`src/rtl/dda_pkg.sv`:
```
// Shared types and helpers for the sequential double-dabble BCD converter.
package dda_pkg;

    typedef enum logic [1:0] {IDLE, SHIFT, DONE} dda_state_t;

    localparam int BCD_NIB = 4;

    function automatic logic [3:0] add3_nib(input logic [3:0] d);
        return (d > 4'd4) ? d + 4'd3 : d;
    endfunction

    // Elaboration-time helper for the digit-capacity check.
    function automatic longint unsigned pow10(input int n);
        longint unsigned r;
        r = 64'd1;
        for (int i = 0; i < n; i++) r = r * 64'd10;
        return r;
    endfunction

endpackage

```
`src/rtl/dda_add3_stage.sv`:
```
// One double-dabble iteration: add-3 on every BCD nibble above 4, then shift the
// whole {bcd, bin} register left by one.
module dda_add3_stage
    import dda_pkg::*;
#(
    parameter int BIN_W  = 8,
    parameter int DIGITS = 3
) (
    input  logic [BIN_W+BCD_NIB*DIGITS-1:0] sr_in,
    output logic [BIN_W+BCD_NIB*DIGITS-1:0] sr_out
);

    localparam int BCD_W = BCD_NIB * DIGITS;
    localparam int SR_W  = BIN_W + BCD_W;

    logic [BCD_W-1:0] bcd_adj;
    logic [SR_W-1:0]  pre_shift;

    for (genvar i = 0; i < DIGITS; i++) begin : g_nib
        assign bcd_adj[i*BCD_NIB +: BCD_NIB] = add3_nib(sr_in[BIN_W + i*BCD_NIB +: BCD_NIB]);
    end

    assign pre_shift = {bcd_adj, sr_in[BIN_W-1:0]};
    assign sr_out    = pre_shift << 1;

endmodule

```
`src/rtl/dda_seq_ctrl.sv`:
```
// Sequential binary-to-BCD controller, one double-dabble iteration per clock.
// Optional DDA_DIGIT_COUNT_EN adds out_ndig (count of significant decimal digits).
module dda_seq_ctrl
    import dda_pkg::*;
#(
    parameter int BIN_W  = 8,
    parameter int DIGITS = 3
) (
    input  logic                        clk,
    input  logic                        rst_n,
    input  logic                        in_valid,
    output logic                        in_ready,
    input  logic [BIN_W-1:0]            in_bin,
    output logic                        out_valid,
    input  logic                        out_ready,
    output logic [BCD_NIB*DIGITS-1:0]   out_bcd,
`ifdef DDA_DIGIT_COUNT_EN
    output logic [$clog2(DIGITS+1)-1:0] out_ndig,
`endif
    output logic                        busy
);

    localparam int BCD_W = BCD_NIB * DIGITS;
    localparam int SR_W  = BIN_W + BCD_W;
    localparam int CNT_W = $clog2(BIN_W + 1);
    localparam logic [CNT_W-1:0] CNT_LAST = CNT_W'(BIN_W - 1);

    if (BIN_W < 4 || BIN_W > 32) begin : g_bad_width
        $error("dda_seq_ctrl: BIN_W=%0d outside 4..32", BIN_W);
    end
    if (pow10(DIGITS) <= ((64'd1 << BIN_W) - 64'd1)) begin : g_bad_digits
        $error("dda_seq_ctrl: DIGITS=%0d too small for BIN_W=%0d", DIGITS, BIN_W);
    end

    dda_state_t       state_q, state_d;
    logic [SR_W-1:0]  sr_q, sr_next;
    logic [CNT_W-1:0] cnt_q;
    logic             last_iter;
    logic [BCD_W-1:0] bcd_next;

    dda_add3_stage #(.BIN_W(BIN_W), .DIGITS(DIGITS)) u_stage (
        .sr_in  (sr_q),
        .sr_out (sr_next)
    );

    assign last_iter = (state_q == SHIFT) && (cnt_q == CNT_LAST);
    assign bcd_next  = sr_next[SR_W-1 -: BCD_W];

    always_ff @(posedge clk or negedge rst_n) begin
        if (!rst_n) state_q <= IDLE;
        else        state_q <= state_d;
    end

    always_comb begin
        state_d = state_q;
        case (state_q)
            IDLE:    if (in_valid)  state_d = SHIFT;
            SHIFT:   if (last_iter) state_d = DONE;
            DONE:    if (out_ready) state_d = IDLE;
            default:                state_d = IDLE;
        endcase
    end

    always_comb begin
        in_ready  = (state_q == IDLE);
        out_valid = (state_q == DONE);
        busy      = (state_q == SHIFT) || (state_q == DONE);
    end

    // out_bcd is loaded only on the SHIFT->DONE edge, so it holds across IDLE.
    always_ff @(posedge clk or negedge rst_n) begin
        if (!rst_n) begin
            sr_q    <= '0;
            cnt_q   <= '0;
            out_bcd <= '0;
        end else begin
            if (state_q == IDLE && in_valid) begin
                sr_q  <= SR_W'(in_bin);
                cnt_q <= '0;
            end else if (state_q == SHIFT) begin
                sr_q  <= sr_next;
                cnt_q <= cnt_q + 1'b1;
            end
            if (last_iter) out_bcd <= bcd_next;
        end
    end

`ifdef DDA_DIGIT_COUNT_EN
    localparam int NDIG_W = $clog2(DIGITS + 1);
    logic [NDIG_W-1:0] ndig_next;

    always_comb begin
        ndig_next = NDIG_W'(1);
        for (int i = 0; i < DIGITS; i++) begin
            if (bcd_next[i*BCD_NIB +: BCD_NIB] != '0) ndig_next = NDIG_W'(i + 1);
        end
    end

    always_ff @(posedge clk or negedge rst_n) begin
        if (!rst_n)         out_ndig <= '0;
        else if (last_iter) out_ndig <= ndig_next;
    end
`endif

endmodule

```
`config.mk`:
```
export PLATFORM = asap7
export DESIGN_NAME = dda_seq_ctrl
export DESIGN_NICKNAME = d
export VERILOG_FILES = /design/src/rtl/dda_pkg.sv /design/src/rtl/dda_add3_stage.sv /design/src/rtl/dda_seq_ctrl.sv
export SDC_FILE = /design/constraint.sdc
export NUM_CORES = 1
export LEC_CHECK = 0
export ABC_AREA = 0
export BUFFER_PORTS_ARGS = -buffer_cell BUFx2_ASAP7_75t_R
export CAP_MARGIN = 10
export CORE_AREA = 1 1 7.6 10.3
export CORNER = BC
export DETAILED_ROUTE_END_ITERATION = 10
export DIE_AREA = 0 0 8.6 11.3
export PLACE_DENSITY = 0.72
export SLEW_MARGIN = 5
export SYNTH_ARGS = -nofsm -noshare
export SYNTH_HDL_FRONTEND = slang
export SYNTH_SLANG_ARGS = --single-unit
```
`constraint.sdc`:
```
# times in ps, capacitances in fF
create_clock -name clk -period 515 [get_ports clk]
set_input_delay 154.5 -clock clk [delete_from_list [all_inputs] [get_ports clk]]
set_output_delay 154.5 -clock clk [all_outputs]
set_load 1 [all_outputs]
```
`asap7_excerpts/config.mk`:
```
# Some lines of asap7/config.mk
# The design's config.mk overrides what is set with ?=.
export DONT_USE_CELLS          = *x1p*_ASAP7* *xp*_ASAP7*
export DONT_USE_CELLS          += SDF* ICG*
export MIN_ROUTING_LAYER       ?= M2
export MIN_CLK_ROUTING_LAYER   ?= M4
export MAX_ROUTING_LAYER       ?= M7
```
`asap7_excerpts/tech.lef`:
```
# Some lines of asap7/lef/asap7_tech_1x_201209.lef
LAYER M2
  TYPE ROUTING ;
  DIRECTION HORIZONTAL ;
  WIDTH 0.018 ;
  PITCH 0.045 0.036 ;
END M2
LAYER M3
  TYPE ROUTING ;
  DIRECTION VERTICAL ;
  PITCH 0.036 ;
  WIDTH 0.018 ;
END M3
LAYER M4
  TYPE ROUTING ;
  DIRECTION HORIZONTAL ;
  PITCH 0.048 ;
  WIDTH 0.024 ;
END M4
LAYER M5
  TYPE ROUTING ;
  DIRECTION VERTICAL ;
  PITCH 0.048 ;
  WIDTH 0.024 ;
END M5
LAYER M6
  TYPE ROUTING ;
  DIRECTION HORIZONTAL ;
  PITCH 0.064 ;
  WIDTH 0.032 ;
END M6
LAYER M7
  TYPE ROUTING ;
  DIRECTION VERTICAL ;
  PITCH 0.064 ;
  WIDTH 0.032 ;
  TYPE ROUTING ;
  DIRECTION VERTICAL ;
END M7
# Some lines of asap7/lef/asap7sc7p5t_28_R_1x_220121a.lef
SITE asap7sc7p5t
  CLASS CORE ;
  SIZE 0.054 BY 0.270 ;
END asap7sc7p5t
```
`asap7_excerpts/setRC.tcl`:
```
# Some lines of asap7/setRC.tcl
# kohm/um and fF/um, for estimates until the routed wires are extracted.
set_layer_rc -layer M2 -resistance 4.62311E-02 -capacitance 1.84542E-01
set_layer_rc -layer M3 -resistance 3.63251E-02 -capacitance 1.53955E-01
set_layer_rc -layer M4 -resistance 2.03083E-02 -capacitance 1.89434E-01
set_layer_rc -layer M5 -resistance 1.93005E-02 -capacitance 1.71593E-01
set_layer_rc -layer M6 -resistance 1.18619E-02 -capacitance 1.76146E-01
set_layer_rc -layer M7 -resistance 1.25311E-02 -capacitance 1.47030E-01
set_wire_rc -signal -resistance 3.23151E-02 -capacitance 1.73323E-01
set_wire_rc -clock -resistance 5.13971E-02 -capacitance 1.44549E-01
```
`asap7_excerpts/cells.lib`:
```
/* An excerpt, not the whole library; the values are those that the flow read. Cells: for some kinds
   of gate, the type with the most total area after synthesis of the first run. It also covers part
   of the worst setup path after layout of the first run. Delay tables are given for some arcs of
   that path, cut to the rows and columns near its slews and loads. All files have the units and
   conditions of the first. Other cells, attributes and tables are omitted. */
/* asap7/lib/NLDM/asap7sc7p5t_AO_RVT_FF_nldm_211120.lib.gz */
library (asap7sc7p5t_AO_RVT_FF_nldm_211120) {
  delay_model : table_lookup;
  capacitive_load_unit (1,ff);
  leakage_power_unit : "1pW";
  time_unit : "1ps";
  voltage_unit : "1V";
  nom_temperature : 0;
  nom_voltage : 0.77;
  operating_conditions (PVT_0P77V_0C) {
    process : 1;
    temperature : 0;
    voltage : 0.77;
  }
  cell (AO21x1_ASAP7_75t_R) {
    area : 0.08748;
    leakage_power () {
      value : 82.0151;
    }
    pin (Y) {
      direction : output;
      function : "(A1 * A2) + (B)";
      max_capacitance : 46.08;
    }
    pin (A1) {
      direction : input;
      capacitance : 0.620008;
    }
    pin (A2) {
      direction : input;
      capacitance : 0.634173;
    }
    pin (B) {
      direction : input;
      capacitance : 0.634463;
    }
  }
}
/* asap7/lib/NLDM/asap7sc7p5t_INVBUF_RVT_FF_nldm_220122.lib.gz */
library (asap7sc7p5t_INVBUF_RVT_FF_nldm_211120) {
  lu_table_template (delay_template_7x7_x1) {
    variable_1 : input_net_transition;
    variable_2 : total_output_net_capacitance;
  }
  cell (BUFx2_ASAP7_75t_R) {
    area : 0.0729;
    pin (Y) {
      direction : output;
      function : "A";
      max_capacitance : 92.16;
      timing () {
        related_pin : "A";
        timing_sense : positive_unate;
        timing_type : combinational;
        cell_fall (delay_template_7x7_x1) {
          index_1 ("5, 10, 20, 40");
          index_2 ("1.44, 2.88");
          values ( \
            "13.3951, 15.6055", \
            "15.033, 17.2451", \
            "18.1586, 20.3794", \
            "22.9131, 25.2633" \
          );
        }
      }
    }
    pin (A) {
      direction : input;
      capacitance : 0.577042;
    }
  }
  cell (INVx1_ASAP7_75t_R) {
    area : 0.04374;
    leakage_power () {
      value : 32.6162;
    }
    pin (Y) {
      direction : output;
      function : "!A";
      max_capacitance : 46.08;
    }
    pin (A) {
      direction : input;
      capacitance : 0.683716;
    }
  }
}
/* asap7/lib/NLDM/asap7sc7p5t_SIMPLE_RVT_FF_nldm_211120.lib.gz */
library (asap7sc7p5t_SIMPLE_RVT_FF_nldm_250407) {
  lu_table_template (delay_template_7x7) {
    variable_1 : input_net_transition;
    variable_2 : total_output_net_capacitance;
  }
  cell (AND2x2_ASAP7_75t_R) {
    area : 0.08748;
    cell_leakage_power : 91.3895;
    leakage_power () {
      value : 91.3895;
    }
    pin (Y) {
      direction : output;
      function : "(A * B)";
      max_capacitance : 92.16;
    }
    pin (A) {
      direction : input;
      capacitance : 0.565527;
    }
    pin (B) {
      direction : input;
      capacitance : 0.577011;
    }
  }
  cell (NAND2x1_ASAP7_75t_R) {
    area : 0.08748;
    pin (Y) {
      direction : output;
      function : "(!A) + (!B)";
      max_capacitance : 46.08;
      timing () {
        related_pin : "A";
        timing_sense : negative_unate;
        timing_type : combinational;
        cell_rise (delay_template_7x7) {
          index_1 ("40, 80, 160");
          index_2 ("11.52, 23.04, 46.08");
          values ( \
            "48.736, 79.0879, 139.679", \
            "62.784, 93.2773, 153.858", \
            "84.8613, 121.191, 182.38" \
          );
        }
      }
      timing () {
        related_pin : "B";
        timing_sense : negative_unate;
        timing_type : combinational;
        cell_fall (delay_template_7x7) {
          index_1 ("40, 80, 160");
          index_2 ("0.72, 1.44");
          values ( \
            "9.01385, 12.2779", \
            "10.4924, 14.7092", \
            "11.2839, 16.9624" \
          );
        }
      }
    }
    pin (A) {
      direction : input;
      capacitance : 1.07898;
    }
    pin (B) {
      direction : input;
      capacitance : 1.08055;
    }
  }
}
/* asap7/lib/NLDM/asap7sc7p5t_SEQ_RVT_FF_nldm_220123.lib */
library (asap7sc7p5t_SEQ_RVT_FF_nldm_220123) {
  lu_table_template (delay_template_7x7) {
    variable_1 : input_net_transition;
    variable_2 : total_output_net_capacitance;
  }
  cell (DFFASRHQNx1_ASAP7_75t_R) {
    area : 0.37908;
    leakage_power () {
      value : 190.671;
    }
    pin (QN) {
      direction : output;
      function : "IQN";
      max_capacitance : 46.08;
      timing () {
        related_pin : "CLK";
        timing_sense : non_unate;
        timing_type : rising_edge;
        cell_fall (delay_template_7x7) {
          index_1 ("10, 20, 40, 80");
          index_2 ("11.52, 23.04, 46.08");
          values ( \
            "73.4601, 101.169, 154.744", \
            "76.2625, 103.966, 157.508", \
            "80.4174, 108.155, 161.747", \
            "85.9414, 113.695, 167.257" \
          );
        }
      }
    }
    pin (CLK) {
      direction : input;
      capacitance : 0.503152;
    }
    pin (D) {
      direction : input;
      capacitance : 0.623429;
    }
    pin (RESETN) {
      direction : input;
      capacitance : 0.802909;
    }
    pin (SETN) {
      direction : input;
      capacitance : 1.16446;
    }
    ff (IQN,IQNN) {
      clear : "!SETN";
      clocked_on : "CLK";
      next_state : "!D";
      preset : "!RESETN";
    }
  }
}
```
# Word-level counts from Yosys, hierarchy flattened
# Index checks and enable logic that the tools add are counted.
# W data, S select, Z words.
word_totals:
  register_bits: 38
  latchBits: 0
  mem_bits_rw: 0
  mem_bits_ro: 0
  in_bits: 12
  out_inout_bits: 15
  word_cells: 34
  n_memories: 0
op_classes:
  n_addsub: 4
  multipliers: 0
  n_div: 0
  magnitude_cmp: 3
  n_eq_ne: 6
  n_shift: 0
  muxes: 11
  n_bitwise: 0
  reduce_logical: 6
op_table:
  columns: ["op", "count"]
  rows:
  - ["$mux W20", 2]
  - ["$mux W4", 4]
  - ["$gt A4 B3 Y1 const B", 3]
  - ["$add A4 B2 Y4 const B", 2]
  - ["$mux W2", 3]
  - ["$pmux W2 S3", 1]
  - ["$add A4 B1 Y4 const B", 1]
  - ["$eq A4 B3 Y1 const B", 1]
  - ["$ne A2 B2 Y1 const B", 2]
  - ["$add A3 B2 Y3 const B", 1]
  - ["$mux W3", 1]
  - ["$reduce_and A3 Y1", 1]
  - ["$eq A2 B1 Y1 const B", 1]
  - ["$eq A2 B2 Y1 const B", 1]
  - ["$logic_and A1 B1 Y1", 2]
  - ["$logic_not A2 Y1", 1]
  - ["$ne A2 B1 Y1 const B", 1]
  - ["$reduce_bool A2 Y1", 1]
  - ["$logic_or A1 B1 Y1", 1]

# Logic depth before layout (Yosys ltp)
# Gate-level depths: netlist of the first run.
depth:
  word_depth: 4
  ltp_mapped: 6
  mapped_depth_nobuf: 4

# Hierarchy
# From an unflattened synthesis of the first run, not the netlist that was laid out.
hier_totals:
  hier_cells: 199
  hier_area_um2: 28.241
modules_own_cells:
  columns: ["module", "instances", "cells_each", "area_each_um2", "seq_area_each_um2"]
  rows:
  - ["dda_seq_ctrl", 1, 154, 24.115, 14.405]
  - ["dda_add3_stage", 1, 45, 4.126, 0.000]

# Worst setup path before layout of the first run
# No wires, ideal clock.
synth_path:
  path_type: "register to output"
  start: "register state_q[0]"
  end: "output busy"
  arrival_ps: 141.8
  required_time_ps: 360.5
  path_slack_ps: 218.7
  stages_incl_launch_ff: 5
  path_buffers: 1
  path_cell_list: "DFFASRHQNx1 -> INVx2 -> BUFx2 -> NAND2x1 -> NAND2x1"
synth_between:
  elab_chain_cells: 2
  word_cells_on_any_way: 3
  cone_classes: "2 x eq/ne; 1 x reduce/logical"
synth_lines:
  columns: ["element", "line_no", "source"]
  rows:
  - ["from (decl)", "dda_seq_ctrl.sv:35", "dda_state_t state_q, state_d;"]
  - ["from (signal assigned)", "dda_seq_ctrl.sv:51", "else state_q <= state_d;"]
  - ["$eq A2 B1 Y1 or $eq A2 B2 Y1 (tied branches)", "dda_seq_ctrl.sv:67", "busy = (state_q == SHIFT) || (state_q == DONE);"]
  - ["$logic_or A1 B1 Y1 *", "dda_seq_ctrl.sv:67", null]
  - ["to (decl)", "dda_seq_ctrl.sv:20", "output logic busy"]
# Every way passes the cells marked *; elsewhere a longest branch is shown, timed or not.

# Final worst setup path of the first run
layout_path:
  start: "register state_q[1]"
  end: "output busy"
# Same word-level chain as after synthesis.

# The excerpt's cells in the synthesized netlist of the first run
synth_cell_usage:
  columns: ["cell", "count", "area_um2"]
  rows:
  - ["DFFASRHQNx1", 38, 14.405]
  - ["AO21x1", 24, 2.100]
  - ["INVx1", 32, 1.400]
  - ["AND2x2", 12, 1.050]
  - ["NAND2x1", 11, 0.962]
  - ["BUFx2", 6, 0.437]
  - ["types not in the excerpt (20)", 70, 7.800]
  - ["total", 193, 28.154]

# Cell delays on the worst setup path of the routed design of the first run
# Loads are pin plus wire capacitance. Wire resistance can move a delay away from a plain table lookup.
layout_launch:
  path_type: "register to output"
  launch_clk_at_ps: 38.7
layout_path_arcs:
  columns: ["cell", "pins", "edge_in_out", "input_wire_delay_ps", "input_slew_ps", "fanout", "load_fF", "cell_delay_ps"]
  rows:
  - ["DFFASRHQNx1", "CLK->QN", "rise->fall", 0.0, 26.0, 20, 14.79, 84.4]
  - ["NAND2x1", "A->Y", "fall->rise", 1.4, 87.3, 9, 12.08, 65.8]
  - ["NAND2x1", "B->Y", "rise->fall", 1.2, 90.6, 1, 0.73, 10.7]
  - ["BUFx2", "A->Y", "fall->fall", 0.1, 18.0, 1, 1.19, 17.1]
layout_capture:
  arrival_ps: 219.4
  required_time_ps: 360.5
  path_slack_ps: 141.1

==> results of run 1 <==
[final timing paths]
check,slack (ps),from,cells after the start,end
setup / recovery,141,state_q[1],3,busy
hold / removal,40,out_bcd[1],1,out_bcd[1]
setup reg to reg,296,state_q[1],4,sr_q[7]
hold reg to reg,40,out_bcd[1],1,out_bcd[1]
max in group asynchronous,351,rst_n,1,sr_q[1]
min in group asynchronous,131,rst_n,1,out_bcd[5]
[flip-flops by register name (all words and copies together), names as in the netlist]
| signal | cells |
|---|---|
| cnt_q | 4 |
| out_bcd | 12 |
| sr_q | 20 |
| state_q | 2 |
[cells in the final DEF (no fill, tap or decap)]
master and n:
AND3x1 4, INVx3 1, AO32x1 12, AO21x2 1
BUFx2 31, DFFASRHQNx1 38, AND2x2 12, NOR3x1 1
AND4x1 2, OAI21x1 4, OR3x1 5, NOR2x1 4
INVx1 32, AO221x1 1, OR4x1 1, AO21x1 24
TIEHIx1 38, OAI22x1 6, AOI21x1 7, INVx2 1
OA211x2 5, XNOR2x2 2, NAND2x1 11, AND3x2 1
BUFx12 2, OA21x2 8
[through the flow]
step	instance area (um^2)	cells
final	33.65	322
after global routing	33.65	322
after CTS	33.65	322
after detailed placement	32.75	314
after global placement	32.75	314
after floorplan	29.77	230
[cell type report]
class / instances / area (um^2)
Clock buffer: 7 / 0.8311
Clock inverter: 1 / 0.07290
Fill cell: 349 / 26.33
Inverter: 33 / 1.458
Multi-Input combinational cell: 111 / 11.34
Sequential cell: 38 / 14.41
Tap cell: 68 / 1.983
Tie cell: 38 / 1.662
Timing Repair Buffer: 26 / 1.895
[power by group]
part	switching (mW)	total, mW	leakage [nW]	internal (mW)
Clock	0.0383	0.0787	0.723	0.0404
Combinational	0.135	0.278	9.07	0.143
Sequential	0.0532	0.226	4.24	0.173
[per-layer routing]
metal / wire length, um / GRT usage
M2: 175 / 0.1274
M3: 256 / 0.1376
M6: 0 / 0
M7: 0 / 0
M4: 32 / 0.02003
M5: 19 / 0.02334
[cell families after synthesis]
| logic type | count (synthesis) |
|---|---|
| and+or+nand+nor | 41 |
| xor gates and xnor gates | 2 |
| DFF | 38 |
| AOI/OAI and AO/OA | 68 |
| buffers and inverters | 43 |
| other | 1 |
==> results_dict.tcl, run 1 <==
set metrics [dict create \
    crit_type "register to output pin" \
    fp.coreArea_um2 59.98 \
    hp-class "register to register" \
    synth_area_per_cell_um2 0.1459 \
    diodes 0 \
    outcome "complete, no violations" \
    grt_pass1_wl_um 788 \
    grt_start_max_net_pins 39 \
    cts_max_level 2 \
    synth_commonest_cells "DFFASRHQNx1 (38), INVx1 (32), AO21x1 (24)" \
    clkTransAtPathRegs_ps 27 \
    drt_pass1_iterations 3 \
    crit_path_max_incr_delay_ps 84 \
    drc_errors 0 \
    cp_slowest_cell "DFFASRHQNx1" \
    dp_slack_ps 186.9 \
    synthSimpleGateAreaFrac 0.1321 \
    start_util 0.4694 \
    cpMostUsedCell "NAND2x1" \
    ant_nets 0 \
    cp_top_family "flip-flops" \
    totalWireLength_um 484 \
    cts_resized 0 \
    grt_pass1_vias 1796 \
    period_share 0.7261 \
    syn_area_um2 28.15 \
    rows 34 \
    fin_skew_ps 3.796 \
    synth_compound_area_frac 0.2595 \
    synthArstFlopShare 1.000 \
    path_cells "NAND2x1, NAND2x1, BUFx2" \
    synth_comb_area_leader "compound AO/OA/AOI/OAI gates" \
    synth_top_area_share 0.5117 \
    final_nets 265 \
    yosysWarnings 1 \
    synth.largest_area_cell "DFFASRHQNx1" \
    worst-slew-pin-transition_ps 128.3 \
    fin_ws_ps 141.1 \
    place.gp.congestion 0.5059 \
    p_leak_nw 14.03 \
    cap_violations 0 \
    hold_ws_ps 39.77 \
    grt_use_total 0.06331 \
    ys_ff_latch 38 \
    post-dp-hpwl_um 348.1 \
    synth_area_leaders "DFFASRHQNx1 (51%), AO21x1 (7.5%), AO32x1 (5.0%)" \
    worstPathArrival_ps 219 \
    synthToLayoutAreaGrowth_pct 19.52 \
    holdBufCountCts 0 \
    cp_max_fo 20 \
    start_kind "register" \
    yosys.area_share.adder 0 \
    yosysMostFrequentCell "DFFASRHQNx1" \
    worst-path-buf-inv 1 \
    hold_viol_final 0 \
    wl_per_cell_um 1.503 \
    slew_viol_final 0 \
    grt_setup_unrepaired "false" \
    clockRootBuffer "BUFx2" \
    relSlewSlack 0.5990 \
    cts_buffers 5 \
    fp.dieH_um 11.30 \
    grt_overflow 0 \
    yosysSeqAreaShare 0.5117 \
    port_buffers 26 \
    num_io_pins 27 \
    cts.path.max_buffers 2 \
    fp.dieW_um 8.600 \
    synthCells 193 \
    synth.distinct_cells 26 \
    final-setup-viol-count 0 \
    clock.fmax_mhz 2674 \
    cts_setup_buffers 0 \
    fin_tns_setup_ps 0 \
    power_per_cell_area_mw_per_mm2 17340 \
    finalPower_mw 0.5835 \
    peakVddDrop_v 0.002860 \
    synthFlopType "DFFASRHQNx1" \
    clk_latency_ps 39 \
    cts_tree "done" \
    crit_path_end_kind "output pin" \
    post-route-util 0.5610 \
    num_vias 1903 \
    via_per_inst 5.910 \
    synth_xor_area_frac 0.01139 \
    cts.sinks 38 \
    drive_gt1_frac 0.2520 \
    critPathRequiredTime_ps 361 \
    post-route-min-period_ps 373.9 \
    first_iter_violations 32 \
    dieArea_um2 97.18 \
]
Note: power is estimated with default switching activity, not from simulation.
==> inputs of run 2 (changes only) <==
- PLACE_DENSITY: 0.72 -> 0.74
- clock period: 515 -> 310 ps (I/O delays scaled with it)
==> results_dict.tcl, run 2 (same netlist as run 1, synthesis figures left out) <==
set metrics [dict create \
    cts_tree "done" \
    power_switching_mw 0.3737 \
    fp.dieH_um 11.30 \
    clockRootBuffer "BUFx2" \
    outcome "complete, no violations" \
    rows 34 \
    dp_slack_ps 85.20 \
    rr_worst_depth 4 \
    num_vias 1948 \
    top_register "sr_q" \
    grt_overflow 0 \
    ant_nets 0 \
    cts.sinks 38 \
    fp.coreArea_um2 59.98 \
    place.gp.congestion 0.5206 \
    power_per_cell_area_mw_per_mm2 27890 \
    via_per_inst 6.012 \
    start_kind "register" \
    clkTransAtPathRegs_ps 24 \
    cts_buffers 5 \
    slew_viol_final 0 \
    cp_max_fo 17 \
    cts.path.max_buffers 2 \
    clkPwrFrac 0.097 \
    startpoint "state_q[0]" \
    worstReg2RegStart "state_q[0]" \
    grt_setup_unrepaired "false" \
    r2r_setup_slack_ps 96 \
    drive_gt1_frac 0.2578 \
    worstPathArrival_ps 171 \
    post-route-min-period_ps 263.7 \
    crit_path_end_kind "output pin" \
    grt_use_total 0.06423 \
    wl_per_cell_um 1.466 \
    grt_pass1_vias 1785 \
    cp_slowest_cell "DFFASRHQNx1" \
    num_io_pins 27 \
    relSlewSlack 0.5971 \
    cts_resized 0 \
    grt_start_max_net_pins 39 \
    layout_common_cells "DFFASRHQNx1 (38), TIEHIx1 (38), BUFx2 (33)" \
    synthToLayoutAreaGrowth_pct 19.01 \
    cts_max_level 2 \
    crit_type "register to output pin" \
    final-setup-viol-count 0 \
    power.share.switching 0.3999 \
    fin_ws_ps 46.28 \
    p_leak_nw 13.87 \
    drc_errors 0 \
    peakVddDrop_v 0.004246 \
    port_buffers 26 \
    combPwrFrac 0.503 \
    endpoint "busy" \
    largest_reg_flops 20 \
    hold_viol_final 0 \
    totalWireLength_um 475 \
    p_int_mw 0.5608 \
    start_util 0.4694 \
    reg.largest.list "sr_q x20, out_bcd x12, cnt_q x4" \
    diodes 0 \
    drt_pass1_iterations 3 \
    period_share 0.8507 \
    critPathRequiredTime_ps 217 \
    cts_setup_buffers 0 \
    holdBufCountCts 0 \
    hp-class "register to register" \
    fp.dieW_um 8.600 \
    worstHoldPathCells 1 \
    worst-slew-pin-transition_ps 128.9 \
    pwr-share-seq 0.399 \
    fin_tns_setup_ps 0 \
    clk_latency_ps 38 \
    first_iter_violations 44 \
    cap_violations 0 \
    clock.fmax_mhz 3792 \
    cpMostUsedCell "NAND2x1" \
    grt_pass1_wl_um 800 \
    final_nets 267 \
    post-dp-hpwl_um 343.8 \
    path_cells "INVx2, NAND2x1, NAND2x1, BUFx2" \
    r2r-end "out_bcd[7]" \
    dieArea_um2 97.18 \
    crit_path_max_incr_delay_ps 61 \
    fin_skew_ps 3.416 \
]
==> run 2: cell count changes in the layout (fill, tap and decap cells not counted), sizes merged <==
cell | previous run | this run
BUF | 33 | 35
==> run 2: worst max-delay path: cells and delay by family, from the launching register on <==
| family | cells | cell delay (ps) |
|---|---|---|
| buf+inv | 2 | 46 |
| flops | 1 | 61 |
| simple gates | 2 | 24 |
==> run 2: power by group through the flow <==
| stage | Combinational, mW | Clock, mW | Sequential (mW) |
|---|---|---|---|
| after floorplan | 0.425 | 0 | 0.355 |
| after global routing | 0.494 | 0.0985 | 0.379 |
| after global placement | 0.467 | 0 | 0.377 |
| final | 0.470 | 0.0911 | 0.373 |
| after CTS | 0.472 | 0.0935 | 0.373 |
| after detailed placement | 0.470 | 0 | 0.379 |
==> run 2: worst min path at each step <==
stage	end	from
2_1_floorplan	out_bcd[1]	out_bcd[1]
3_3_place_gp	out_bcd[1]	out_bcd[1]
3_5_place_dp	out_bcd[1]	out_bcd[1]
4_1_cts	out_bcd[1]	out_bcd[1]
5_1_grt	out_bcd[1]	out_bcd[1]
6_report	out_bcd[1]	out_bcd[1]
==> run 2: through the flow <==
stage | hold slack (ps) | cell area [um^2] | instances | total power [mW] | utilization
finish | 39.38 | 33.50 | 324 | 0.9345 | 0.5586
global placement | 39.15 | 32.92 | 316 | 0.8440 | 0.5489
floorplan | 38.01 | 29.77 | 230 | 0.7798 | -
detailed placement | 39.51 | 32.92 | 316 | 0.8487 | 0.5489
global route | 41.38 | 33.50 | 324 | 0.9716 | 0.5586
CTS | 39.91 | 33.50 | 324 | 0.9389 | 0.5586
==> run 2: metal layers <==
metal | vias to the layer above | GRT usage | wire (um)
M7 | - | 0 | 0
M6 | 0 | 0 | 0
M5 | 0 | 0.02558 | 20
M4 | 20 | 0.01919 | 38
M3 | 98 | 0.1389 | 249
M2 | 1088 | 0.1296 | 167
M1 | 742 | - | -
==> run 2: final cells by class <==
cell class	count	area [um^2]
clock buffers	7	0.5103
clock inverters	1	0.07290
fillers	357	26.48
inverters	33	1.458
multi-input cells	111	11.34
flip-flops and latches	38	14.41
well taps	68	1.983
tie cells	38	1.662
repair buffers	28	2.070
==> inputs of run 3 (changes only) <==
- CAP_MARGIN: 10 -> 20
- PLACE_DENSITY: 0.74 -> 0.72
- clock period: 310 -> 280 ps (I/O delays scaled with it)
==> results_dict.tcl, run 3 (same netlist as run 1, synthesis figures left out) <==
set metrics [dict create \
    cts_setup_buffers 0 \
    crit_path_end_kind "output pin" \
    rows 34 \
    worstReg2RegStart "state_q[0]" \
    dieArea_um2 97.18 \
    clk_latency_ps 39 \
    period_share 0.9126 \
    worst-slew-pin-transition_ps 124.5 \
    post-route-min-period_ps 255.5 \
    finalPower_mw 1.046 \
    critPathRequiredTime_ps 196 \
    slew_viol_final 0 \
    totalWireLength_um 475 \
    fin_ws_ps 24.47 \
    clkTransAtPathRegs_ps 26 \
    cpMostUsedCell "NAND2x1" \
    top_register "sr_q" \
    start_util 0.4694 \
    grt_start_max_net_pins 39 \
    hold_ws_ps 39.67 \
    clockRootBuffer "BUFx2" \
    cts.path.max_buffers 2 \
    layout_common_cells "DFFASRHQNx1 (38), TIEHIx1 (38), INVx1 (32)" \
    port_buffers 26 \
    cts_max_level 2 \
    dp_slack_ps 63.42 \
    grt_setup_unrepaired "false" \
    synthToLayoutAreaGrowth_pct 19.37 \
    grt_pass1_wl_um 787 \
    num_vias 1913 \
    crit_path_max_incr_delay_ps 60 \
    fp.dieH_um 11.30 \
    grt_use_total 0.06343 \
    grt_overflow 0 \
    power_per_cell_area_mw_per_mm2 31120 \
    multi_input_area_um2 11.34 \
    final_nets 267 \
    min-delay-start "out_bcd[1]" \
    relSlewSlack 0.6109 \
    clock.fmax_mhz 3913 \
    cts.sinks 38 \
    fp.coreArea_um2 59.98 \
    hp-class "register to register" \
    fp.dieW_um 8.600 \
    cts_buffers 5 \
    largest_reg_flops 20 \
    fin_skew_ps 3.793 \
    outcome "complete, no violations" \
    cp_slowest_cell "DFFASRHQNx1" \
    drt_pass1_iterations 2 \
    startpoint "state_q[0]" \
    drive_gt1_frac 0.2578 \
    rr_worst_depth 4 \
    grt_pass1_vias 1777 \
    holdBufCountCts 0 \
    cp_max_fo 17 \
    cts_tree "done" \
    path_cells "INVx2, NAND2x1, NAND2x1, BUFx2" \
    crit_type "register to output pin" \
    fin_tns_setup_ps 0 \
    final-setup-viol-count 0 \
    drc_errors 0 \
    cts_resized 0 \
    num_io_pins 27 \
    start_kind "register" \
    diodes 0 \
    wl_per_cell_um 1.466 \
    worstPathArrival_ps 172 \
    reg.largest.list "sr_q x20, out_bcd x12, cnt_q x4" \
    place.gp.congestion 0.5110 \
    post-route-util 0.5603 \
    via_per_inst 5.904 \
    cap_violations 0 \
    p_leak_nw 13.99 \
    hold_viol_final 0 \
    post-dp-hpwl_um 345 \
    register_area_um2 14.41 \
    fillers 329 \
    worstHoldPathCells 1 \
    peakVddDrop_v 0.004464 \
    ant_nets 0 \
    first_iter_violations 60 \
]
run 3: cell count changes in the layout (fill, tap and decap cells not counted), sizes merged:
cell,previous run,this run
BUF,35,34
INV,34,35
run 3: per-stage QoR:
step                      instance area [um^2]  cells
after floorplan                          29.77    230
after global placement                   32.92    316
after detailed placement                 32.92    316
after CTS                                33.61    324
after global routing                     33.61    324
final                                    33.61    324
run 3: critical path: cells and delay by family, from the launching register on:
family,cells,cell delay (ps)
flops,1,60
buf+inv,2,46
simple gates,2,24
run 3: worst paths after layout:
check                        endpoint  slack [ps]
setup / recovery                 busy          24
hold / removal             out_bcd[1]          40
setup reg to reg           out_bcd[7]          64
hold reg to reg            out_bcd[1]          40
max in group asynchronous    sr_q[10]         191
min in group asynchronous  out_bcd[6]          62
run 3: power by group:
part           leakage, nW  internal (mW)  switching (mW)  total, mW
Clock                0.468         0.0441          0.0695      0.114
Sequential            4.24          0.318          0.0937      0.412
Combinational         9.28          0.267           0.253      0.520
run 3: layer usage:
layer	vias to the layer above	track usage	wire length [um]
M1	742	-	-
M2	1051	0.1243	162
M3	97	0.1396	255
M4	23	0.01919	35
M5	0	0.02603	20
M6	0	0	0
M7	-	0	0
run 3: final cells by class:
cell class | count | share of cell area
inverter | 33 | 0.04338
multi-input combinational | 111 | 0.3375
tap | 68 | 0.05900
timing repair buffer | 28 | 0.06161
sequential | 38 | 0.4286
clock inverter | 2 | 0.004338
clock buffer | 6 | 0.01605
tie | 38 | 0.04946
